**src/rtl/usb_bit_encoder_if.sv**
```systemverilog
// Serial-bit handshake and USB line-level signals between the upstream shifter and the encoder.
// master = upstream bit source, slave = encoder.
interface usb_bit_encoder_if;
    logic in_bit;
    logic in_valid;
    logic in_last;
    logic stall;
    logic dp;
    logic dm;
    logic busy;
    logic done;

    modport master (
        output in_bit, in_valid, in_last,
        input  stall, dp, dm, busy, done
    );

    modport slave (
        input  in_bit, in_valid, in_last,
        output stall, dp, dm, busy, done
    );
endinterface

```
**src/rtl/usb_bit_encoder.sv**
```systemverilog
// USB NRZI line encoder with optional bit stuffing and SE0,SE0,J end-of-packet.
// Define USB_BITSTUFF_EN to insert a stuffed 0 after every six consecutive 1s.
module usb_bit_encoder (
    input  logic              clk,
    input  logic              rst_b,
    usb_bit_encoder_if.slave  bus
);

    typedef enum logic [2:0] {
        S_IDLE,
        S_SEND,
        S_STUFF,
        S_EOP1,
        S_EOP2,
        S_EOPJ
    } state_e;

    state_e r_state;
    state_e w_next_state;
    logic   r_dp;
    logic   r_dm;
    logic   r_done;
    logic   w_next_dp;
    logic   w_next_dm;
    logic   w_next_done;
    logic   w_stall;
    logic   w_accept;
    logic   w_stuff_due;

`ifdef USB_BITSTUFF_EN
    logic [2:0] r_ones;
    logic [2:0] w_next_ones;
    logic       r_last;
    logic       w_next_last;

    // The 1 being accepted now is the sixth in a row.
    assign w_stuff_due = bus.in_bit && (r_ones == 3'd5);
`else
    assign w_stuff_due = 1'b0;
`endif

    assign w_stall   = (r_state == S_STUFF) || (r_state == S_EOP1) ||
                       (r_state == S_EOP2)  || (r_state == S_EOPJ);
    assign w_accept  = bus.in_valid && !w_stall;

    assign bus.stall = w_stall;
    assign bus.busy  = (r_state != S_IDLE);
    assign bus.dp    = r_dp;
    assign bus.dm    = r_dm;
    assign bus.done  = r_done;

    always_comb begin
        // NOTE: every output of this block gets a default first so no path leaves one unassigned (no latch).
        w_next_state = r_state;
        w_next_dp    = r_dp;
        w_next_dm    = r_dm;
        w_next_done  = 1'b0;
`ifdef USB_BITSTUFF_EN
        w_next_ones  = r_ones;
        w_next_last  = r_last;
`endif
        unique case (r_state)
            S_IDLE, S_SEND: begin
                if (w_accept) begin
                    // NRZI: a 0 toggles J<->K, a 1 holds the line.
                    if (!bus.in_bit) begin
                        w_next_dp = ~r_dp;
                        w_next_dm = ~r_dm;
                    end
`ifdef USB_BITSTUFF_EN
                    w_next_ones = bus.in_bit ? (r_ones + 3'd1) : 3'd0;
                    w_next_last = bus.in_last;
`endif
                    if (w_stuff_due) begin
                        w_next_state = S_STUFF;
                    end else if (bus.in_last) begin
                        w_next_state = S_EOP1;
                    end else begin
                        w_next_state = S_SEND;
                    end
                end
            end
`ifdef USB_BITSTUFF_EN
            S_STUFF: begin
                w_next_dp    = ~r_dp;
                w_next_dm    = ~r_dm;
                w_next_ones  = 3'd0;
                w_next_last  = 1'b0;
                w_next_state = r_last ? S_EOP1 : S_SEND;
            end
`endif
            S_EOP1: begin
                w_next_dp    = 1'b0;
                w_next_dm    = 1'b0;
                w_next_state = S_EOP2;
            end
            S_EOP2: begin
                w_next_dp    = 1'b0;
                w_next_dm    = 1'b0;
                w_next_state = S_EOPJ;
            end
            S_EOPJ: begin
                // Leaving EOP on J also sets the NRZI reference for the next packet.
                w_next_dp    = 1'b1;
                w_next_dm    = 1'b0;
                w_next_done  = 1'b1;
`ifdef USB_BITSTUFF_EN
                w_next_ones  = 3'd0;
                w_next_last  = 1'b0;
`endif
                w_next_state = S_IDLE;
            end
            default: begin
                w_next_state = S_IDLE;
            end
        endcase
    end

    always_ff @(posedge clk or negedge rst_b) begin
        if (!rst_b) begin
            r_state <= S_IDLE;
            r_dp    <= 1'b1;
            r_dm    <= 1'b0;
            r_done  <= 1'b0;
`ifdef USB_BITSTUFF_EN
            r_ones  <= 3'd0;
            r_last  <= 1'b0;
`endif
        end else begin
            // NOTE: non-blocking so every register samples the pre-edge values of its peers.
            r_state <= w_next_state;
            r_dp    <= w_next_dp;
            r_dm    <= w_next_dm;
            r_done  <= w_next_done;
`ifdef USB_BITSTUFF_EN
            r_ones  <= w_next_ones;
            r_last  <= w_next_last;
`endif
        end
    end

endmodule

```
**src/flat_wrapper.sv**
```systemverilog
// flat-port wrapper written by rule: the top's interface ports become plain ports
module usb_bit_encoder_flat 
  (clk, rst_b, bus_in_bit, bus_in_valid, bus_in_last, bus_stall, bus_dp, bus_dm, bus_busy, bus_done);
  usb_bit_encoder_if bus_i ();
  input  logic clk;
  input  logic rst_b;
  input wire logic [$bits(bus_i.in_bit)-1:0] bus_in_bit;
  input wire logic [$bits(bus_i.in_valid)-1:0] bus_in_valid;
  input wire logic [$bits(bus_i.in_last)-1:0] bus_in_last;
  output wire logic [$bits(bus_i.stall)-1:0] bus_stall;
  output wire logic [$bits(bus_i.dp)-1:0] bus_dp;
  output wire logic [$bits(bus_i.dm)-1:0] bus_dm;
  output wire logic [$bits(bus_i.busy)-1:0] bus_busy;
  output wire logic [$bits(bus_i.done)-1:0] bus_done;
  assign bus_i.in_bit = bus_in_bit;
  assign bus_i.in_valid = bus_in_valid;
  assign bus_i.in_last = bus_in_last;
  assign bus_stall = bus_i.stall;
  assign bus_dp = bus_i.dp;
  assign bus_dm = bus_i.dm;
  assign bus_busy = bus_i.busy;
  assign bus_done = bus_i.done;
  usb_bit_encoder u_core (.clk(clk), .rst_b(rst_b), .bus(bus_i));
endmodule
```
**config.mk**
```make
export PLATFORM = ihp-sg13g2
export DESIGN_NAME = usb_bit_encoder_flat
export DESIGN_NICKNAME = d
export VERILOG_FILES = /design/src/rtl/usb_bit_encoder_if.sv /design/src/rtl/usb_bit_encoder.sv /design/src/flat_wrapper.sv
export SDC_FILE = /design/constraint.sdc
export NUM_CORES = 1
export LEC_CHECK = 0
export BUFFER_PORTS_ARGS = -buffer_cell sg13g2_buf_2
export CELL_PAD_IN_SITES_DETAIL_PLACEMENT = 0
export CELL_PAD_IN_SITES_GLOBAL_PLACEMENT = 1
export CORE_AREA = 20 20 83 86
export DETAILED_ROUTE_END_ITERATION = 7
export DIE_AREA = 0 0 103 106
export HOLD_SLACK_MARGIN = 0.06
export PLACE_DENSITY_LB_ADDON = 0.1
export SYNTH_ARGS = -nofsm -noshare
export SYNTH_HDL_FRONTEND = slang
export SYNTH_SLANG_ARGS = --single-unit
```
**constraint.sdc**
```tcl
create_clock -name clk -period 2.05 [get_ports clk]
set_clock_uncertainty 0.05 [all_clocks]
set_input_delay 0.615 -clock clk [delete_from_list [all_inputs] [get_ports clk]]
set_output_delay 0.615 -clock clk [all_outputs]
set_load 0.02 [all_outputs]
```
Yosys cells after proc, flatten, opt, wreduce, memory -nomap -nowiden
Cells that the tools add are included. W data, S select, Z words.

Bits in registers: 6. Input bits: 5. Word-level logic and storage cells: 37.

Eq/ne operators: 7. Muxes and demuxes: 10. Bitwise logic cells: 2. Reduce and logical (&&, ||, !) cells: 14.

Operators with widths (count): $pmux W3 S3 (1); $eq A3 B2 Y1 const B (2); $eq A3 B3 Y1 const B (2); $reduce_and A3 Y1 (2); $reduce_bool A3 Y1 (2); $mux W1 (5); $reduce_or A2 Y1 (2); $eq A3 B1 Y1 const B (1); $logic_not A3 Y1 (1); $logic_or A1 B1 Y1 (3); $mux W3 (1); $pmux W1 S3 (1); $reduce_or A3 Y1 (1); $mux W2 (1); $ne A2 B1 Y1 const B (1); $ne A2 B2 Y1 const B (1); $not A1 Y1 (2); $pmux W1 S2 (1); $reduce_bool A2 Y1 (1); $logic_and A1 B1 Y1 (1); $logic_not A1 Y1 (1).

Longest topological paths before layout
Gate-level depths: netlist of run 1.

Depth after elaboration: 8. Gate-level depth with buffers: 5. Mapped depth without buffers: 4.

Worst setup path before layout of run 1
No wires, ideal clock.

Path kind: reg2out. From: register u_core.r_state[2]. To: output bus_busy. Arrival time: 0.482 ns. Slack: 0.903 ns. Cell stages (with the launch flop): 4. Cell sequence: dfrbpq_1 buf_8 nor2_1 nand2b_1.

Longest elaborated chain between the ends: 1.

RTL lines: start: declaration (RTL line usb_bit_encoder.sv:18) `state_e r_state;`; start signal: assignment (RTL line usb_bit_encoder.sv:131) `r_state <= w_next_state;`; $reduce_bool A3 Y1 (RTL line usb_bit_encoder.sv:47) `assign bus.busy = (r_state != S_IDLE);`; end: declaration (RTL line flat_wrapper.sv:13) `output wire logic [$bits(bus_i.busy)-1:0] bus_busy;`.

No other way between the ends.

Worst setup path after layout of run 1
Ends and elaborated chain as after synthesis.

==> results.txt, run 1 <==
- Entering global routing, the biggest net connects 9 pins.
- Critical register-to-register path startpoint: u_core.r_state[2]
- The max-fanout violation count was 0.
- Filler instances: roughly 290
- In this run the power spent charging and discharging nets is ~120 µW.
- Sum of Metal4 wire segment lengths after detailed routing: 0 µm
- Along the worst path, the maximum fanout reaches 6.
- For the pin with the worst max-slew slack, the measured transition is approximately 0.14 ns.
* Internal cell power: 297 µW
* Mapped cell area: between 500 and 600 µm²
- The number of antenna diodes in the final layout is 0.
- IR analysis of the VDD net gives a maximum drop of around 1.2 mV.
- Measured on the finished design, the core utilization comes to 0.171.
- The worst setup path is captured at an output pin.
- Yosys warning count: 1
- Source-to-sink clock delay at the later pin of the worst-skew pair: around 0.14 ns
- Std-Cell Rows: 16
* Routability Congestion: around 0.49
- 10 I/O pins were placed.
* Setup slack on the worst flop-to-flop path: roughly 1.2 ns
- Critical path arrival: 0.79 ns
* Smallest hold slack: roughly 0.21 ns
- P per Cell Area: 639 nW/µm²
- Hold Fails Final Rpt: 0
* Aggregate routed wire length: 1010 µm
* Vias in the first global route: between 200 and 300
- Distinct cell type count after synthesis: 15
- Number of H-tree branching levels: 1
- The detail route stage leaves a number of antenna-violating nets equal to 0.
- The share of the Yosys chip area taken by registers is 0.516.
- Post-route fraction of the period consumed by the critical path: 0.710
* Worst setup slack after layout: around 0.60 ns
- The final count of pins violating max slew is 0.
* Place WS: 0.761 ns
- Relative to the synthesized area, the layout overhead comes to 13.4%.
* Achievable Freq: 687 MHz
- The initial antenna violation count is 0.
* Buffer type at the clock tree root: buf_2
- Of the total power, the clock network draws 0.127.
- Height of the die: 106 µm
* Most frequent cells in the layout: 12 x buf_2, 6 x dfrbpq_1
* Synthesized area per cell: 17.8 µm²
- Of the total power, the share spent switching nets is 0.279.
- Leading cell type in the layout, fill and taps excluded: buf_2
- STA puts the critical path data required time at around 1.4 ns.
* All-Layer GR Usage: 0.0156
- Maximum Capacitance Violations: 0
- Remaining design rule violation count: 0
- Clock-pin slew was measured on the worst setup and hold paths at 0.04 ns.
* Largest incremental delay on the critical path: ~0.2 ns
* Buffers from clock root to sink, at most: 2
- For this block, wires on Metal2 add up to about 520 µm.
- Class of the tightest hold or removal check: register to register
- The first detailed-routing pass ran for 4 iterations.
- Die Width: approximately 100 µm
- Total setup violations reported at the end of the flow: 0
- Counting the buffers created by CTS gives 3.
* Metal3 Routed Length: just under 500 µm
- In the post-synthesis netlist, the biggest area contributors are dfrbpq_1 52%, buf_8 8.3%, xor2_1 5.1%.
* Via density: around 5.3
* Number of buffers added for setup after CTS: 0
* Average routed wire per standard cell: 23.0 µm
- Counting cells, the worst reg-to-reg path comes to 5.
- Sink of the worst hold path: u_core.bus.done
- CTS saw 6 sinks.
- Number of standard cells in the layout, taps in and fillers out: 44
- Including well taps, the total number of placed cells is approximately 40.
- Sequence of cells on the critical path: buf_1, nor2_1, nand2b_1, buf_2
- After the last flow step, the layout net total stands at between 50 and 60.
* Global-route wire length before repair: approximately 1700 µm
- The worst pin sits at a relative slew slack of 0.943.
- In this run the most critical hold path is launched from u_core.r_state[1].
- Once the clock tree was built, the resizer swapped 0 gates to a different size.
* Total congestion overflow: 0
- The share of total power dissipated in sequential elements is 0.569.
- Detailed placement ended at an HPWL of ~850 µm.
- The initial utilization of the core area, before any placement, comes to 0.151.
* Number of input and output port buffers inserted: 9
- The detailed router placed between 200 and 250 vias in this run.
* Worst hold path depth: 1
- The synthesized design spends more area on one cell type than any other, namely dfrbpq_1.
- Fraction of final layout cells with drive strength greater than 1: 0.295
- Unrepaired setup endpoints after global routing: no
* Iteration-0 DRC count of the detailed router: 5
- Of the total power, combinational logic draws 0.304.
- After routing, the total negative slack on setup checks comes to 0 ns.
* Clock tree from TritonCTS: built
- In this run the worst setup path begins at u_core.r_state[2].
* Capturing point of the worst reg2reg path: u_core.bus.dp
* Final min period: about 1.5 ns
* Syn_nets: 37
- Synthesis produced a netlist whose cell count is 32.
* Multi-input gate area: about 220 µm²
- The total area inside the core boundary comes to approximately 3800 µm².
* Leakage component of the power: just under 0.2 µW
- The die covers approximately 11,000 µm².
- Nature of the critical path startpoint: register
- The critical path in this run is classified as register to output pin.
* Run status: complete, no violations
- Portion of synthesized cell area occupied by the leading cell type: 0.516
- Yosys reg bits: 6
* Number of tap cells added at floorplan: 0
* Total of hold buffers inserted after clock tree synthesis: 0
- The largest individual stage delay along the critical path comes from the cell dfrbpq_1.
* Storage cell area: between 200 and 300 µm²
## kinds of logic after synthesis
kind of cell	Yosys count	synth area share
AND/OR/NAND/NOR	17	0.277
flip-flops	6	0.516
AO/OA/AOI/OAI	4	0.0637
buffers and inverters	3	0.0924
XOR/XNOR	2	0.0510
## through the flow
stage	total power, µW	instance area [µm²]
6_report	413	646
5_1_grt	443	646
4_1_cts	419	646
3_5_place_dp	367	619
3_3_place_gp	369	619
2_1_floorplan	329	570
## worst max path at each step
stage	endpoint	slack, ns	cells after the start
4_1_cts	bus_busy	0.59	4
2_1_floorplan	bus_busy	0.90	3
6_report	bus_busy	0.60	4
5_1_grt	bus_busy	0.48	4
3_5_place_dp	bus_busy	0.76	4
3_3_place_gp	bus_busy	0.76	4
## layer usage
layer   global-route usage  vias up  share of wire
Metal3              0.0273        0           0.49
Metal4                   0        0              0
Metal2              0.0363       99           0.51
Metal5                   0        -              0
Metal1                   -      133              -
## cell type report
class,count,area share
Timing Repair Buffer,11,0.149
Inverter,1,0.00843
Clock buffer,3,0.0421
Multi-Input combinational cell,23,0.346
Sequential cell,6,0.455
## synth_stat cells
library cell  number
nor2b_2            1
dfrbpq_1           6
nand3_1            2
and3_1             1
xor2_1             2
nor3_1             1
nand3b_1           2
a21oi_1            1
o21ai_1            3
nand2b_1           3
inv_1              1
nor2_1             3
nand2_1            3
buf_8              2
nor2b_1            1
## state kept, by name, indices dropped and copies added, names as in the netlist
name,flops
u_core.r_state,3
u_core.bus.dm,1
u_core.bus.done,1
u_core.bus.dp,1
## power groups by stage
stage / Combinational [µW] / Clock (µW) / Sequential [µW]
3_3_place_gp: 130 / 0 / 239
4_1_cts: 129 / 54.4 / 236
3_5_place_dp: 130 / 0 / 237
5_1_grt: 142 / 61.8 / 239
6_report: 126 / 52.4 / 235
2_1_floorplan: 92.5 / 0 / 237
## critical path: cells and delay by family (launching register included)
family / cells / cell delay (ns)
AND/OR/NAND/NOR: 2 / 0.21
flip-flops: 1 / 0.20
buffers and inverters: 2 / 0.24
(Power assumes the default switching activity.)
==> run 2: changes to the inputs <==
Clock period 2.05 ns to 1.5 ns, I/O delays scaled along.
==> results.txt, run 2 (synthesis gave the netlist of run 1 again) <==
- Critical register-to-register path startpoint: u_core.r_state[2]
- Nature of the critical path startpoint: register
- Global routing finished with a remaining overflow of 0.
* Final Max Slew Viols: 0
- Filler instances: about 280
* Maximum Capacitance Violations: 0
- After floorplanning, the core was divided into 16 placement rows.
- The routed design has ~1100 µm of wire.
- The max-fanout violation count was 0.
* Source-to-sink clock delay at the later pin of the worst-skew pair: 0.14 ns
* Crit Path Class: register to output pin
* Slew Limit Headroom: 0.936
- Number of input and output port buffers inserted: 9
- All-Layer GR Usage: 0.0159
- Flip-flop count of the largest register after layout: 3
- Buffers from clock root to sink, at most: 2
- Buffers added to address setup during post-CTS repair amount to 0.
- 10 I/O pins were placed.
* Number of tap cells added at floorplan: 0
- The flow ran to the end, and the final reports show no timing, DRC or antenna violations.
- The worst-case IR drop observed on VDD is 2.87 mV.
- Data on the critical path arrives at its endpoint at about 0.67 ns.
* First-pass detailed-route iteration total: 2
- Critical path required time: 1.00 ns
- Number of H-tree branching levels: 1
* Worst setup slack after layout: between 0.3 and 0.4 ns
* Core footprint: around 3800 µm²
* Placed wire-length estimate after detailed placement: roughly 880 µm
- Source of the critical timing path: u_core.r_state[2]
* Height of the die: roughly 110 µm
- The floorplan step set the die width to 103 µm.
* Leading cell type in the layout, fill and taps excluded: buf_2
- The number of placed instances, taps included, is between 40 and 50.
- After detailed routing, the average wire length per cell comes to 24.1 µm.
- TritonCTS built the clock tree.
- The root buffer cell chosen for the clock tree is buf_2.
- Post-route fraction of the period consumed by the critical path: 0.782
- Number of gates resized after cts: 0
- Once layout is complete, the cells apart from fillers number between 40 and 50.
- The number of hold-slack violations in the final timing report came to 0.
- At the end of routability-driven placement, the weighted congestion stood at ~0.49.
* Class of the tightest hold or removal check: register to register
- Num CTS Buffers: 3
- For this design the ratio of total power to cell area is approximately 900 nW/µm².
- After clock tree synthesis, the clock-pin slew on the worst setup and hold paths is 0.04 ns.
- For the pin with the worst max-slew slack, the measured transition is 0.161 ns.
- Multi-input gate area: between 200 and 250 µm²
- Setup repair after global routing left no endpoint under its margin.
- Hold repair after CTS inserted 0 buffers.
* Critical Path Sink Type: output pin
- The worst hold path was traced through 2 stages.
- The number of antenna diodes in the final layout is 0.
- Hold is met by 0.272 ns.
- Iteration-0 DRC count of the detailed router: 6
- After detailed routing, the number of remaining DRC violations is 0.
* Final min period: ~1.2 ns
- Number of cell instances on the worst register-to-register path: 5
* Synthesis-to-finish area growth: 13.4%
* Global-route wire length before repair: 1700 µm
- Registers take ~290 µm².
* Place WS: approximately 0.45 ns
* Largest net degree at the start of global routing: 9
* Initial antenna violation count: 0
- The die covers 10,900 µm².
- Leaving out fill and tap cells, the most frequent cells in the layout are 12 x buf_2, 6 x dfrbpq_1.
* Via density: 5.07
- Of the cells placed in the final design, the portion with a size suffix greater than 1 is 0.295.
* Leakage component of the power: ~0.20 µW
- The startpoint identified for the worst hold timing path is u_core.bus.dm.
* Starting utilization of the core area: 0.151
- Post-route ant nets: 0
- Vias: 223
- Timing would allow up to 852 MHz.
* Number of clock sinks: 6
- For the final routed database, the setup TNS stands at 0 ns.
* Vias in the first global route: roughly 260
- Total setup violations reported at the end of the flow: 0
- Register with the highest flop count: u_core.r_state
- After the last flow step, the layout net total stands at 51.
- Along the worst path, the maximum fanout reaches 6.
[run 2: path summary, 6_finish.rpt]
path | endpoint | slack, ns
setup / recovery | bus_busy | 0.33
max in group asynchronous | u_core.r_state[1] | 0.89
hold reg to reg | u_core.bus.dm | 0.27
min in group asynchronous | u_core.bus.done | 0.48
setup reg to reg | u_core.bus.dp | 0.69
hold / removal | u_core.bus.dm | 0.27
[run 2: report_power, final]
group          internal, µW  switching, µW  total [µW]
registers               289           37.7         326
clock network          39.2           33.3        72.7
logic                  78.6           87.5         166
[run 2: through the flow]
stage                     total power (µW)  instance area (µm²)  utilization
after floorplan                        450                  570            -
after global placement                 506                  619        0.164
after detailed placement               502                  619        0.164
after CTS                              575                  646        0.171
after global routing                   605                  646        0.171
final                                  565                  646        0.171
[run 2: worst max-delay path, stage by stage, from the launching register on]
cell and delay, ns:
dfrbpq_1 0.22, nor2_1 0.13, nand2b_1 0.08, buf_2 0.10
[run 2: per-layer routing]
layer / vias up / wire length [µm] / global-route usage / share of wire
Metal5: - / 0 / 0 / 0
Metal4: 0 / 0 / 0 / 0
Metal3: 0 / 520 / 0.0267 / 0.49
Metal2: 89 / 540 / 0.0386 / 0.51
Metal1: 134 / - / - / -
[run 2: cell type report]
cell class / instances / share of cell area
flip-flops and latches: 6 / 0.455
inverters: 1 / 0.00843
repair buffers: 11 / 0.149
multi-input cells: 23 / 0.346
clock buffers: 3 / 0.0421
